[config.mk]
export PLATFORM = asap7
export DESIGN_NAME = int_controller
export DESIGN_NICKNAME = d
export VERILOG_FILES = /design/src/rtl/int_controller.sv
export SDC_FILE = /design/constraint.sdc
export NUM_CORES = 1
export LEC_CHECK = 0
export ABC_CLOCK_PERIOD_IN_PS = 500
export BUFFER_PORTS_ARGS = -buffer_cell BUFx4_ASAP7_75t_R
export CAP_MARGIN = 20
export CORE_MARGIN = 1.5
export CORE_UTILIZATION = 56
export CORNER = TC
export DETAILED_ROUTE_END_ITERATION = 8
export HOLD_SLACK_MARGIN = 3.0
export PLACE_DENSITY = 0.95
export SYNTH_ARGS = -nofsm -noshare
export SYNTH_HDL_FRONTEND = slang
export SYNTH_SLANG_ARGS = --single-unit
[constraint.sdc]
# times in ps, capacitances in fF
create_clock -name clk -period 500 [get_ports clk]
set_input_delay 75 -clock clk [delete_from_list [all_inputs] [get_ports clk]]
set_output_delay 75 -clock clk [all_outputs]
set_load 0.5 [all_outputs]
[src/rtl/int_controller.sv]
// int_controller
//   Parametrised interrupt controller. Each request line is synchronised,
//   normalised to active-high, then edge- or level-detected to set a flag
//   (IF) bit. Flags masked by the enable register (IE) are arbitrated with
//   fixed priority (bit 0 highest). The winning vector is held stable until
//   it is acknowledged or withdrawn.
//
//   Ports:
//     clk, rst            clock; asynchronous active-high reset
//     src_req[NUM_SRC]    raw request lines
//     reg_sel             register select for CPU port (0 = IF, 1 = IE)
//     wr_en, wr_data[8]   single-cycle register write
//     rd_data[8]          combinational register read
//     int_req             interrupt presented to the datapath
//     int_idx[3]          index of the presented source
//     int_vector[8]       VEC_BASE + VEC_STRIDE*int_idx (mod 256)
//     int_ack             datapath accepts the presented interrupt
//     if_out[NUM_SRC]     current flag register
module int_controller #(
  parameter int unsigned NUM_SRC     = 5,
  parameter logic [7:0]  EDGE_MASK   = 8'h1C,
  parameter logic [7:0]  ACTIVE_LOW  = 8'h10,
  parameter int unsigned SYNC_STAGES = 2,
  parameter logic [7:0]  VEC_BASE    = 8'h40,
  parameter logic [7:0]  VEC_STRIDE  = 8'h08
) (
  input  logic               clk,
  input  logic               rst,
  input  logic [NUM_SRC-1:0] src_req,
  input  logic               reg_sel,
  input  logic               wr_en,
  input  logic [7:0]         wr_data,
  output logic [7:0]         rd_data,
  output logic               int_req,
  output logic [2:0]         int_idx,
  output logic [7:0]         int_vector,
  input  logic               int_ack,
  output logic [NUM_SRC-1:0] if_out
);

  typedef enum logic [1:0] {
    IDLE    = 2'd0,
    PRESENT = 2'd1,
    GAP     = 2'd2
  } state_e;

  localparam logic [NUM_SRC-1:0] EDGE_N = EDGE_MASK[NUM_SRC-1:0];
  localparam logic [NUM_SRC-1:0] AL_N   = ACTIVE_LOW[NUM_SRC-1:0];

  state_e             state_q, state_d;
  logic [2:0]         idx_q, idx_d;
  logic [NUM_SRC-1:0] if_q, if_d;
  logic [NUM_SRC-1:0] ie_q, ie_d;
  logic [NUM_SRC-1:0] prev_q;
  logic [NUM_SRC-1:0] sync_out;
  logic [NUM_SRC-1:0] act, prev_act, ev;
  logic [NUM_SRC-1:0] pend, pend_next, ack_mask;
  logic [7:0]         pend_next_ext;
  logic [2:0]         winner;
  logic               if_wr, ie_wr, ack_take;
  logic [7:0]         pad_ones;
  logic               unused_wr;

  // Synchroniser; flops reset to the raw inactive level of each line
  if (SYNC_STAGES == 0) begin : g_nosync
    assign sync_out = src_req;
  end else begin : g_sync
    logic [NUM_SRC-1:0] sync_q [SYNC_STAGES];

    always_ff @(posedge clk or posedge rst) begin
      if (rst) begin
        for (int unsigned k = 0; k < SYNC_STAGES; k++) sync_q[k] <= AL_N;
      end else begin
        sync_q[0] <= src_req;
        for (int unsigned k = 1; k < SYNC_STAGES; k++) sync_q[k] <= sync_q[k-1];
      end
    end

    assign sync_out = sync_q[SYNC_STAGES-1];
  end

  // prev_q holds the raw synchronised level, so it is normalised here too
  assign act      = sync_out ^ AL_N;
  assign prev_act = prev_q ^ AL_N;
  assign ev       = (EDGE_N & act & ~prev_act) | (~EDGE_N & act);

  assign if_wr    = wr_en & ~reg_sel;
  assign ie_wr    = wr_en & reg_sel;
  assign ack_take = int_ack && (state_q == PRESENT);
  assign ack_mask = ack_take ? NUM_SRC'(8'h01 << idx_q) : '0;

  // Event set wins over CPU write, which wins over ack clear
  always_comb begin
    if_d = if_q;
    if (if_wr) if_d = wr_data[NUM_SRC-1:0];
    else       if_d = if_q & ~ack_mask;
    if_d = if_d | ev;
  end

  always_comb begin
    ie_d = ie_q;
    if (ie_wr) ie_d = wr_data[NUM_SRC-1:0];
  end

  assign pend          = if_q & ie_q;
  assign pend_next     = if_d & ie_d;
  assign pend_next_ext = 8'(pend_next);

  // Lowest set index wins
  always_comb begin
    winner = '0;
    for (int unsigned i = 0; i < NUM_SRC; i++) begin
      if (pend[NUM_SRC-1-i]) winner = 3'(NUM_SRC-1-i);
    end
  end

  always_ff @(posedge clk or posedge rst) begin
    if (rst) begin
      prev_q <= AL_N;
      if_q   <= '0;
      ie_q   <= '0;
    end else begin
      prev_q <= sync_out;
      if_q   <= if_d;
      ie_q   <= ie_d;
    end
  end

  // FSM: state register
  always_ff @(posedge clk or posedge rst) begin
    if (rst) begin
      state_q <= IDLE;
      idx_q   <= '0;
    end else begin
      state_q <= state_d;
      idx_q   <= idx_d;
    end
  end

  // FSM: next state. Withdrawal looks at next-cycle pend so that int_req
  // drops the cycle right after the write that removes the request.
  always_comb begin
    state_d = state_q;
    idx_d   = idx_q;
    case (state_q)
      IDLE: begin
        if (|pend) begin
          idx_d   = winner;
          state_d = PRESENT;
        end
      end
      PRESENT: begin
        if (int_ack)                     state_d = GAP;
        else if (!pend_next_ext[idx_q])  state_d = IDLE;
      end
      GAP:     state_d = IDLE;
      default: state_d = IDLE;
    endcase
  end

  // FSM: outputs
  always_comb begin
    int_req    = (state_q == PRESENT);
    int_idx    = idx_q;
    int_vector = VEC_BASE + VEC_STRIDE * {5'b0, idx_q};
  end

  assign pad_ones  = 8'hFF << NUM_SRC;
  assign rd_data   = reg_sel ? 8'(ie_q) : (8'(if_q) | pad_ones);
  assign if_out    = if_q;
  assign unused_wr = ^wr_data;

endmodule

* After elaboration in Yosys (flattened, before gate mapping)
Index checks and enable logic that the tools add are counted.
** Operators by class
- Add/sub/neg operators :: 1
- $lt $le $gt $ge :: 1
- Equality and inequality tests :: 3
- Shifts and indexed selects :: 1
- Muxes and demuxes :: 15
- Bitwise logic cells :: 13
- Reduce and logical (&&, ||, !) cells :: 5
** Operators by type and width (number)
- $and 5x5->5 :: 4
- $mux 3 :: 5
- $mux 5 :: 3
- $not 5->5 :: 2
- $add 7x6->8 const A :: 1
- $mux 8 :: 1
- $mux 2 :: 3
- $or 5x2->5 :: 1
- $or 5x5->5 :: 1
- $reduce_or 5->1 :: 1
- $shl 1x3->5 const A :: 1
- $lt 3x4->1 const B :: 1
- $pmux 2 s2 :: 1
- $reduce_and 2->1 :: 2
- $bmux 1 s3 :: 1
- $ne 3x3->1 const B :: 1
- $not 1->1 :: 3
- $and 1x1->1 :: 2
- $eq 2x1->1 const B :: 1
- $logic_not 2->1 :: 1
- $ne 2x2->1 const B :: 1
- $logic_and 1x1->1 :: 1
- $mux 1 :: 1
** Word-level totals
- Register bits after elaboration :: 30
- Output and inout port bits :: 25
- Logic and storage cells :: 46

* Longest topological paths before layout
Gate-level depths: netlist of the first run.
- Depth in word-level cells :: 13
- Depth in mapped cells :: 7
- Depth with buffers taken out :: 6

* Worst setup path before layout of the first run
Ideal clock, no wire load.
- Kind :: reg2reg
- From :: register idx_q[1] (netlist: int_idx[1])
- To :: register state_q[0]
- Library setup time :: 8.4 ps
- Arrival time :: 267.3 ps
- Required time :: 491.6 ps
- Setup slack :: 224.4 ps
- Stages on the path, launching flop included :: 8
- Buffers on the path :: 1
- Clock period less this slack :: 275.6 ps
- Cell sequence :: DFFASRHQNx1 > INVx2 > OR5x1 > AO221x1 > BUFx6f > AND4x1 > OR5x1 > AO21x2
** Between the ends
- Longest elaborated chain between the ends :: 11
** Ends and longest elaborated chain
- from (decl) :: RTL line 51 : logic [2:0] idx_q, idx_d;
- from (signal assigned) :: RTL line 136 : idx_q <= idx_d;
- $shl 1x3->5 :: RTL line 90 : assign ack_mask = ack_take ? NUM_SRC'(8'h01 << idx_q) : '0;
- $mux 5 :: RTL line 90
- $not 5->5 :: RTL line 96 : else if_d = if_q & ~ack_mask;
- $and 5x5->5 :: RTL line 96
- $mux 5 :: RTL line 95 : if (if_wr) if_d = wr_data[NUM_SRC-1:0];
- $or 5x5->5 :: RTL line 97 : if_d = if_d | ev;
- net if_d[1] :: RTL line 52 : logic [NUM_SRC-1:0] if_q, if_d;
- $and 5x5->5 :: RTL line 106 : assign pend_next = if_d & ie_d;
- $bmux 1 s3 :: RTL line 154 : else if (!pend_next_ext[idx_q]) state_d = IDLE;
- $mux 1 (not written as such) :: RTL line 154
- $ne 3x3->1 (no source line)
- $reduce_and 2->1 (no source line)
- to (signal assigned) :: RTL line 135 : state_q <= state_d;
- to (decl) :: RTL line 50 : state_e state_q, state_d;
The timed path passes the listed nets, and every way through them passes these cells. The select of a mux whose other input is x is not followed.
A chain may end at the register's enable or synchronous reset.

* Final worst setup path of the first run
- From :: register state_q[0]
- To :: output port int_req
** Between the ends
- Longest elaborated chain between the ends :: 1
** Ends and longest elaborated chain
- $eq 2x1->1 :: RTL line 163 : int_req = (state_q == PRESENT);
- to (decl) :: RTL line 34 : output logic int_req,
No other way between the ends.

==> results of run 1 <==
-- cells in the mapped netlist --
library cell / number / area share
INVx3_ASAP7_75t_R: 1 / 0.0036
AOI21x1_ASAP7_75t_R: 4 / 0.023
NAND2x2_ASAP7_75t_R: 1 / 0.0071
BUFx3_ASAP7_75t_R: 1 / 0.0043
AND3x1_ASAP7_75t_R: 6 / 0.026
OA21x2_ASAP7_75t_R: 10 / 0.050
NAND2x1_ASAP7_75t_R: 13 / 0.056
TIELOx1_ASAP7_75t_R: 1 / 0.0021
INVx2_ASAP7_75t_R: 3 / 0.0086
AND4x2_ASAP7_75t_R: 2 / 0.011
NOR2x1_ASAP7_75t_R: 1 / 0.0043
AO32x1_ASAP7_75t_R: 5 / 0.029
AND4x1_ASAP7_75t_R: 1 / 0.0050
BUFx2_ASAP7_75t_R: 11 / 0.039
OR5x1_ASAP7_75t_R: 3 / 0.017
BUFx4f_ASAP7_75t_R: 1 / 0.0057
OR2x2_ASAP7_75t_R: 2 / 0.0086
AO221x1_ASAP7_75t_R: 1 / 0.0071
OR3x1_ASAP7_75t_R: 4 / 0.017
AND2x2_ASAP7_75t_R: 3 / 0.013
AO21x1_ASAP7_75t_R: 7 / 0.030
OA211x2_ASAP7_75t_R: 4 / 0.023
BUFx6f_ASAP7_75t_R: 1 / 0.0071
DFFASRHQNx1_ASAP7_75t_R: 28 / 0.52
AO21x2_ASAP7_75t_R: 3 / 0.015
TIEHIx1_ASAP7_75t_R: 1 / 0.0021
INVx1_ASAP7_75t_R: 25 / 0.054
OA22x2_ASAP7_75t_R: 1 / 0.0071
OAI21x1_ASAP7_75t_R: 1 / 0.0057
-- worst max-delay path by stage --
stage                           from          to  depth (start not counted)
after floorplan           int_idx[1]  state_q[0]                          7
after global placement       reg_sel  state_q[0]                          7
after detailed placement     reg_sel  state_q[0]                          7
after CTS                 state_q[0]     int_req                          3
after global routing      state_q[0]     int_req                          3
final                     state_q[0]     int_req                          3
-- power by group --
part / total, mW / switching (mW) / internal, mW / leakage (nW)
logic: 0.0804 / 0.0346 / 0.0458 / 11.2
clock network: 0.0312 / 0.0182 / 0.0129 / 0.443
registers: 0.0808 / 0.0130 / 0.0678 / 5.04
-- cells in the final DEF, fill, tap and decap left out, drive strengths merged, types with 3 or more instances in the layout --
cell type / instances
DFFASRHQN: 28
OR5: 3
OA21: 10
AND3: 6
AO32: 5
AND4: 3
INV: 29
OR3: 4
AND2: 3
TIELO: 4
AOI21: 4
OA211: 4
NAND2: 14
TIEHI: 29
AO21: 10
BUF: 38
-- through the flow --
| step | instances | utilization | worst slack (ps) | instance area [sq um] |
|---|---|---|---|---|
| 5_1_grt | 242 | 0.757 | 211 | 25.7 |
| 3_3_place_gp | 238 | 0.745 | 204 | 25.3 |
| 4_1_cts | 242 | 0.757 | 219 | 25.7 |
| 3_5_place_dp | 238 | 0.745 | 203 | 25.3 |
| 2_1_floorplan | 176 | - | 224 | 21.8 |
| 6_report | 242 | 0.757 | 220 | 25.7 |
-- logic make-up (layout without fill, tap and decap cells) --
logic type	after synthesis	in the layout
buffers and inverters	43	67
AOI/OAI and AO/OA	36	36
and+or+nand+nor	36	36
DFF	28	28
other	2	33
-- state kept, by name, summed over array words and instances (netlist names) --
register,count
ie_q,5
g_sync.sync_q,5
sync_out,5
prev_q,3
state_q,2
if_out,5
int_idx,3
-- routing by layer --
metal  global-route usage  part of all wire
M5                 0.0204             0.047
M3                  0.126              0.50
M7                      0                 0
M6                      0                 0
M4                 0.0228              0.15
M2                  0.117              0.31
-- cell type report --
class                           count  area (sq um)  area share
Clock buffer                        4         0.394      0.0153
Inverter                           29          1.34      0.0522
Sequential cell                    28          10.6       0.413
Tie cell                           33          1.44      0.0561
Tap cell                           42          1.22      0.0476
Timing Repair Buffer               34          3.47       0.135
Multi-Input combinational cell     72          7.23       0.281
==> reports/results.txt, run 1 <==
result of the run -> complete, no violations
Congestion Overflow GR -> 0
post-layout minimum cycle time -> 280 ps
RR Startpoint -> int_idx[1]
drc violations -> 0
wire length of the first global-routing pass -> 609 um
final-layout worst hold slack -> 24.1 ps
number of iterations in the first detailed-routing pass -> 2
parity-gate share of the synthesized area counting xor and xnor cells -> 0
Setup crit start kind -> flip-flop
Slowest Stage Delay on Critical Path -> 85 ps
post-synth design cell area -> 20.4 sq um
FP Rows -> 21
pin count of the biggest net entering global routing -> 29
Final #Nets -> 219
class of the worst hold path -> in2reg
DP HPWL -> 324 um
FF+latch count, synth -> 28
cell type of the slowest stage on the worst timing path -> DFFASRHQNx1_ASAP7_75t_R
proportion of synthesized chip area in sequential cells -> 0.520
leakage power summed over all cells -> 16.6 nW
clock-pin slew of the registers on the worst-case setup and hold paths -> 44 ps
Layout Area Growth over Synthesis -> 25.9%
post-synthesis compound-gate area fraction -> 0.189
critical-path maximum fanout -> 6
Die ar. -> 81.7 sq um
VDD IR-drop max -> 2.65 mV
M4 wirelength from detailed routing -> 56 um
startpoint of the lowest-slack hold path -> src_req[1]
detailed-route vias per instance -> 6.11
endpoint kind of the worst setup timing path -> output port
PnR Total Power -> 192 uW
count of warnings emitted by yosys -> 1
wire length per cell after detailed routing -> 1.59 um
n_diodes -> 0
worst slew pin tran -> 235 ps
worst-path cell chain -> INVx1 -> AND2x2 -> BUFx4
number of buffers between clock root and the deepest sink -> 2
length of routed M3 wiring -> 192 um
Power Dens Cells -> 7480 nW/um^2
Unique masters post-synth -> 29
Setup violations, final -> 0
number of buffers added for setup after CTS -> 0
Worst path top cell family by delay -> flip-flops
simple logic cell fraction of the synthesized area -> 0.165
total via count in the routed design -> 1479
Port Buffer Count -> 34
number of placed I/O pins -> 43
filler instances -> 158
# resized after CTS -> 0
combinational family with the most area after synthesis -> compound AO/OA/AOI/OAI gates
highest attainable clock frequency -> 3.57 GHz
clock tree from TritonCTS -> built
cell count after synthesis -> 145
Tcrit/Tclk final -> 0.560
required time of the critical path -> 425 ps
hold-critical path endpoint -> g_sync.sync_q[6]
Worst R2R Path Depth -> 6
cell count of the worst hold path -> 1
final-report max-slew violation count -> 0
area share of fa/ha/maj cells after synthesis -> 0
worst slew slack as a fraction of its limit -> 0.266
die outline height -> 9.04 um
source-to-sink clock delay at the later pin of the worst-skew pair -> 50 ps
Reg-to-Reg End -> state_q[0]
floorplan core area -> 34.0 sq um
CTS H-Tree Depth -> 1
final hold viol count -> 0
Final Routed Wirelength -> 385 um
Clock Skew -> 4.99 ps
R2R setup slack -> 223 ps
share of final-layout standard cells stronger than drive strength 1 -> 0.340
placer congestion estimate -> 0.504
number of maximum-capacitance violations -> 0
setup tns final -> 0 ps
number of violations reported at the end of detailed-routing iteration 0 -> 24
CTS Root Cell -> BUFx2_ASAP7_75t_R
length of routed wiring on M2 -> 118 um
Starting Density -> 0.601
number of routed nets with antenna violations -> 0
data arrival time at the worst-slack endpoint -> 205 ps
Die Span X -> 9.04 um
setup repair after global routing missed its margin -> false
TritonCTS buffer count -> 3
post-synthesis average cell area -> 0.141 sq um
via count of the first global-routing pass -> 1330
number of buffer and inverter instances along the worst setup path -> 2
hold buffer count at CTS -> 0
GR Util All Layers -> 0.0586
type of the worst setup path -> reg2out
number of clock sinks -> 28
Note: power is estimated with default switching activity, not from simulation.
==> run 2: changes to the inputs <==
Settings changed: ABC_CLOCK_PERIOD_IN_PS 500 to 237, CORE_UTILIZATION 56 to 48, PLACE_DENSITY 0.95 to 0.88.
Clock period 500 ps to 237 ps, I/O delays scaled along.
==> run 2 against run 1 <==
The run now ends with setup timing unresolved. Wire length increased by 18%. Critical endpoint is now state_q[0]. Highest routed layer unchanged. Sequential cell count unchanged. Final area increased by 14%. Via count increased by 12%. Clock skew decreased by 0.062 ps. Sequential power increased by 98%. Final cell count increased by 18%. Critical path depth increased by 3.
==> reports/results.txt, run 2 (synthesis results as in run 1) <==
endpoint of the worst setup timing path -> state_q[0] (was int_req)
area occupied by multi-input gates -> 7.36 sq um (was 7.23 sq um)
share of final-layout standard cells stronger than drive strength 1 -> 0.460 (was 0.340)
GR Util All Layers -> 0.0600 (was 0.0586)
critical-path maximum fanout -> 3 (was 6)
class of the worst hold path -> in2reg (unchanged)
number of maximum-capacitance violations -> 0 (unchanged)
worst slack at placement -> -13.8 ps (was 203 ps)
DP HPWL -> 354 um (was 324 um)
type of the worst setup path -> reg2reg (was reg2out)
Port Buffer Count -> 34 (unchanged)
Die ar. -> 90.7 sq um (was 81.7 sq um)
source-to-sink clock delay at the later pin of the worst-skew pair -> 50 ps (about the same)
filler instances -> 212 (was 158)
commonest cells after routing, fill and taps aside -> BUFx4_ASAP7_75t_R (31), TIEHIx1_ASAP7_75t_R (29), DFFASRHQNx1_ASAP7_75t_R (28), BUFx3_ASAP7_75t_R (28), INVx1_ASAP7_75t_R (24) (was BUFx4_ASAP7_75t_R (34), TIEHIx1_ASAP7_75t_R (29), DFFASRHQNx1_ASAP7_75t_R (28))
n_diodes -> 0 (unchanged)
Congestion Overflow GR -> 0 (unchanged)
number of clock sinks -> 28 (unchanged)
FP Rows -> 23 (was 21)
Setup crit start kind -> flip-flop (unchanged)
sequential cell area in the final layout -> 10.6 sq um (unchanged)
die outline height -> 9.52 um (was 9.04 um)
highest attainable clock frequency -> 3.98 GHz
Final WS setup -> -14.1 ps (was 220 ps)
via count of the first global-routing pass -> 1504 (was 1330)
floorplan core area -> 40.2 sq um (was 34.0 sq um)
detailed-route vias per instance -> 5.83 (was 6.11)
post-layout minimum cycle time -> 251 ps
Clock Skew -> 4.93 ps (was 4.99 ps)
clock tree from TritonCTS -> built (unchanged)
total via count in the routed design -> 1661 (was 1479)
Reg-to-Reg End -> state_q[0] (unchanged)
Layout Area Growth over Synthesis -> 43.4% (was 25.9%)
non-filler instance count after layout -> 285 (was 242)
Final Routed Wirelength -> 454 um (was 385 um)
drc violations -> 0 (unchanged)
setup repair after global routing missed its margin -> true (was false)
leakage power summed over all cells -> 21.0 nW (was 16.6 nW)
# placed instances -> 260 (was 238)
pin count of the biggest net entering global routing -> 16 (was 29)
Tcrit/Tclk final -> 1.06
most common cell after layout, fill and taps aside -> BUFx4_ASAP7_75t_R (unchanged)
endpoint kind of the worst setup timing path -> flip-flop (was output port)
CTS H-Tree Depth -> 1 (unchanged)
Setup violations, final -> 1 (was 0)
number of routed nets with antenna violations -> 0 (unchanged)
final-report max-slew violation count -> 0 (unchanged)
number of iterations in the first detailed-routing pass -> 2 (unchanged)
number of placed I/O pins -> 43 (unchanged)
worst slew slack as a fraction of its limit -> 0.574 (was 0.266)
result of the run -> complete, but fails checks (was complete, no violations)
number of violations reported at the end of detailed-routing iteration 0 -> 27 (was 24)
Power Dens Cells -> 15400 nW/um^2 (was 7480 nW/um^2)
CTS Root Cell -> BUFx2_ASAP7_75t_R (unchanged)
wire length per cell after detailed routing -> 1.59 um (about the same)
TritonCTS buffer count -> 3 (unchanged)
required time of the critical path -> 290 ps (was 425 ps)
R2R setup slack -> -14 ps (was 223 ps)
Worst R2R Path Depth -> 6 (unchanged)
wire length of the first global-routing pass -> 688 um (was 609 um)
failing checks -> setup timing
setup tns final -> -14.1 ps (was 0 ps)
final hold viol count -> 0 (unchanged)
placer congestion estimate -> 0.496 (was 0.504)
Final #Nets -> 259 (was 219)
Die Span X -> 9.52 um (was 9.04 um)
data arrival time at the worst-slack endpoint -> 304 ps (was 205 ps)
clock-pin slew of the registers on the worst-case setup and hold paths -> 43 ps (was 44 ps)
Starting Density -> 0.508 (was 0.601)
number of buffers between clock root and the deepest sink -> 2 (unchanged)
startpoint of the worst setup timing path -> int_idx[1] (was state_q[0])
worst slew pin tran -> 136 ps (was 235 ps)
VDD IR-drop max -> 7.25 mV (was 2.65 mV)
RR Startpoint -> int_idx[1] (unchanged)
==> run 2: cell count changes in the layout (fill, tap and decap cells not counted), sizes merged <==
cell / change
BUF: +39
==> run 2: per-layer routing <==
metal  up-vias  track usage  routed length, um  share of wire
M1         623            -                  -              -
M2         870        0.124                136           0.30
M3         147        0.125                234           0.52
M4          21       0.0246                 67           0.15
M5           0       0.0184                 16          0.035
M6           0            0                  0              0
M7           -            0                  0              0
==> run 2: metrics by stage <==
step	area, sq um	power [mW]	util	hold slack (ps)
floorplan	21.8	0.294	-	25.2
global placement	27.1	0.368	0.673	46.7
finish	29.3	0.452	0.728	10.1
CTS	28.5	0.436	0.709	9.04
global route	29.3	0.468	0.728	7.21
detailed placement	27.1	0.371	0.673	47.6
==> run 2: how the worst min path moves through the flow <==
stage,slack (ps),startpoint,cells after the start,end
6_report,10,wr_data[2],2,ie_q[2]
5_1_grt,7,wr_data[2],2,ie_q[2]
3_3_place_gp,47,g_sync.sync_q[7],1,sync_out[2]
4_1_cts,9,wr_data[2],2,ie_q[2]
3_5_place_dp,48,g_sync.sync_q[9],1,sync_out[4]
2_1_floorplan,25,src_req[0],0,g_sync.sync_q[5]
==> run 2: where the power goes <==
| group | internal [mW] | total [mW] | switching, mW |
|---|---|---|---|
| Clock | 0.0133 | 0.0513 | 0.0380 |
| Combinational | 0.141 | 0.241 | 0.100 |
| Sequential | 0.143 | 0.160 | 0.0173 |
| Total | 0.297 | 0.452 | 0.156 |
==> run 2: final cells by class <==
type | instances | area share
clock buffer | 3 | 0.00747
inverter | 29 | 0.0468
multi-input combinational | 72 | 0.251
sequential | 28 | 0.362
tap | 46 | 0.0458
tie | 33 | 0.0493
timing repair buffer | 74 | 0.237
==> run 2: critical path: stages, from the launching register on <==
cell                     delay (ps)
DFFASRHQNx1_ASAP7_75t_R          77
NAND2x1_ASAP7_75t_R              17
OR5x1_ASAP7_75t_R                49
AO21x2_ASAP7_75t_R               28
AND4x2_ASAP7_75t_R               20
OR5x1_ASAP7_75t_R                38
AO21x2_ASAP7_75t_R               25
==> run 2: what timing repair did <==
| item | in CTS | in global routing |
|---|---|---|
| endpoints found under the hold margin | 6 | 0 |
| hold buffers | 11 | 0 |
| resized for setup | 3 | 6 |
| pin swaps | 5 | 4 |
| setup buffers | 5 | 7 |
| setup endpoints to repair | 4 | 8 |
==> run 3: changes to the inputs <==
Settings changed: ABC_CLOCK_PERIOD_IN_PS 237 to 240, CORE_UTILIZATION 48 to 53, PLACE_DENSITY 0.88 to 0.92.
Clock period 237 ps to 240 ps, I/O delays scaled along.
==> run 3 against run 2 <==
The run still ends with setup timing unresolved. Global-route usage is 0.13 points higher. Final cell count is 2.8% lower. First-iteration DRC count is 22% higher. Critical endpoint unchanged.
==> reports/results.txt, run 3 (synthesis results as in run 1) <==
number of placed I/O pins -> 43 (unchanged)
non-filler instance count after layout -> 277 (was 285)
share of final-layout standard cells stronger than drive strength 1 -> 0.446 (was 0.460)
endpoint kind of the worst setup timing path -> flip-flop (unchanged)
detailed-route vias per instance -> 5.96 (was 5.83)
DP HPWL -> 355 um (was 354 um)
Starting Density -> 0.559 (was 0.508)
worst slew slack as a fraction of its limit -> 0.708 (was 0.574)
failing checks -> setup timing (unchanged)
number of routed nets with antenna violations -> 0 (unchanged)
clock-pin slew of the registers on the worst-case setup and hold paths -> 41 ps (was 43 ps)
result of the run -> complete, but fails checks (unchanged)
Worst R2R Path Depth -> 6 (unchanged)
CTS Root Cell -> BUFx2_ASAP7_75t_R (unchanged)
filler instances -> 173 (was 212)
CTS H-Tree Depth -> 1 (unchanged)
pin count of the biggest net entering global routing -> 15 (was 16)
Clock Skew -> 6.90 ps (was 4.93 ps)
Worst path top cell family by delay -> simple AND/OR/NAND/NOR gates (unchanged)
required time of the critical path -> 292 ps (was 290 ps)
Setup violations, final -> 1 (unchanged)
Tcrit/Tclk final -> 1.04 (was 1.06)
floorplan core area -> 36.6 sq um (was 40.2 sq um)
commonest cells after routing, fill and taps aside -> BUFx4_ASAP7_75t_R (33), TIEHIx1_ASAP7_75t_R (29), DFFASRHQNx1_ASAP7_75t_R (28) (was BUFx4_ASAP7_75t_R (31), TIEHIx1_ASAP7_75t_R (29), DFFASRHQNx1_ASAP7_75t_R (28), BUFx3_ASAP7_75t_R (28), INVx1_ASAP7_75t_R (24))
clock tree from TritonCTS -> built (unchanged)
number of maximum-capacitance violations -> 0 (unchanged)
Final #Nets -> 253 (was 259)
total via count in the routed design -> 1651 (was 1661)
n_diodes -> 0 (unchanged)
cell area after layout -> 28.6 sq um (was 29.3 sq um)
most common cell after layout, fill and taps aside -> BUFx4_ASAP7_75t_R (unchanged)
area post-placement -> 26.6 sq um (was 27.1 sq um)
number of buffers between clock root and the deepest sink -> 2 (unchanged)
Die Span X -> 9.21 um (was 9.52 um)
Final WS setup -> -9.90 ps (was -14.1 ps)
count of cell instances traversed by the critical path -> 6 (unchanged)
Die ar. -> 84.8 sq um (was 90.7 sq um)
Port Buffer Count -> 34 (unchanged)
number of iterations in the first detailed-routing pass -> 2 (unchanged)
cell count of the worst hold path -> 2 (unchanged)
drc violations -> 0 (unchanged)
wire length of the first global-routing pass -> 695 um (was 688 um)
final-report max-slew violation count -> 0 (unchanged)
number of clock sinks -> 28 (unchanged)
cell type of the slowest stage on the worst timing path -> DFFASRHQNx1_ASAP7_75t_R (unchanged)
Setup crit start kind -> flip-flop (unchanged)
setup repair after global routing missed its margin -> true (unchanged)
GR Util All Layers -> 0.0614 (was 0.0600)
number of violations reported at the end of detailed-routing iteration 0 -> 33 (was 27)
FP Rows -> 22 (was 23)
setup tns final -> -9.90 ps (was -14.1 ps)
class of the worst hold path -> in2reg (unchanged)
source-to-sink clock delay at the later pin of the worst-skew pair -> 52 ps (was 50 ps)
worst-path cell chain -> NAND2x1 -> OR3x1 -> AND3x1 -> OA211x2 -> OR5x1 -> AO21x2 (was NAND2x1 -> OR5x1 -> AO21x2 -> AND4x2 -> OR5x1 -> AO21x2)
Slowest Stage Delay on Critical Path -> 70 ps (was 77 ps)
Core Util, Final -> 0.782 (was 0.728)
data arrival time at the worst-slack endpoint -> 302 ps (was 304 ps)
Power Dens Cells -> 15700 nW/um^2 (was 15400 nW/um^2)
highest attainable clock frequency -> 4.00 GHz (was 3.98 GHz)
leakage power summed over all cells -> 20.2 nW (was 21.0 nW)
die outline height -> 9.21 um (was 9.52 um)
post-layout minimum cycle time -> 250 ps (was 251 ps)
final hold viol count -> 0 (unchanged)
Layout Area Growth over Synthesis -> 40.0% (was 43.4%)
critical-path maximum fanout -> 5 (was 3)
# placed instances -> 254 (was 260)
via count of the first global-routing pass -> 1494 (was 1504)
worst slack at placement -> -13.8 ps (about the same)
VDD IR-drop max -> 5.87 mV (was 7.25 mV)
Final Routed Wirelength -> 452 um (was 454 um)
placer congestion estimate -> 0.516 (was 0.496)
type of the worst setup path -> reg2reg (unchanged)
Congestion Overflow GR -> 0 (unchanged)
wire length per cell after detailed routing -> 1.63 um (was 1.59 um)
TritonCTS buffer count -> 3 (unchanged)
worst slew pin tran -> 93.6 ps (was 136 ps)
number of buffer and inverter instances along the worst setup path -> 0 (unchanged)
## run 3: power breakdown
| group | switching, mW | total [mW] | internal [mW] |
|---|---|---|---|
| registers | 0.0188 | 0.160 | 0.141 |
| clock network | 0.0374 | 0.0506 | 0.0132 |
| logic | 0.0989 | 0.238 | 0.139 |
| total | 0.155 | 0.448 | 0.293 |
## run 3: path summary, 6_finish.rpt
check,from,to,slack [ps]
max reg2reg,int_idx[2],state_q[0],-10
max,int_idx[2],state_q[0],-10
min reg2reg,g_sync.sync_q[5],sync_out[0],40
min in group asynchronous,rst,g_sync.sync_q[6],19
max in group asynchronous,rst,int_idx[1],145
min,int_ack,state_q[1],6
## run 3: final cells by class
cell class | instances | area [sq um] | area share
clock buffer | 3 | 0.219 | 0.00765
inverter | 29 | 1.41 | 0.0495
multi-input combinational | 72 | 7.29 | 0.255
sequential | 28 | 10.6 | 0.371
tap | 44 | 1.28 | 0.0449
tie | 33 | 1.44 | 0.0505
timing repair buffer | 68 | 6.33 | 0.221
## run 3: routing by layer
metal,GRT usage,vias to the layer above,routed length (um)
M1,-,611,-
M2,0.126,864,138
M3,0.133,155,239
M4,0.0198,21,58
M5,0.0186,0,16
M6,0,0,0
M7,0,-,0
## run 3: worst reg2reg max path, stage by stage (launching register included)
cell and delay (ps):
DFFASRHQNx1_ASAP7_75t_R 70, NAND2x1_ASAP7_75t_R 15, OR3x1_ASAP7_75t_R 42, AND3x1_ASAP7_75t_R 24, OA211x2_ASAP7_75t_R 31, OR5x1_ASAP7_75t_R 47
AO21x2_ASAP7_75t_R 25
## run 3: stage by stage
stage | hold WS [ps] | power [mW]
after floorplan | 25.6 | 0.290
after global placement | 47.1 | 0.359
after detailed placement | 47.6 | 0.363
after CTS | 3.13 | 0.429
after global routing | 3.58 | 0.461
final | 6.28 | 0.448
## run 3: repair_timing
action                     CTS  global route
setup buffers                5             5
setup endpoints to repair    2            10
gates resized for setup      3             5
pin swaps                    5             3
hold buffers                 8             3
hold endpoints to repair     5             3
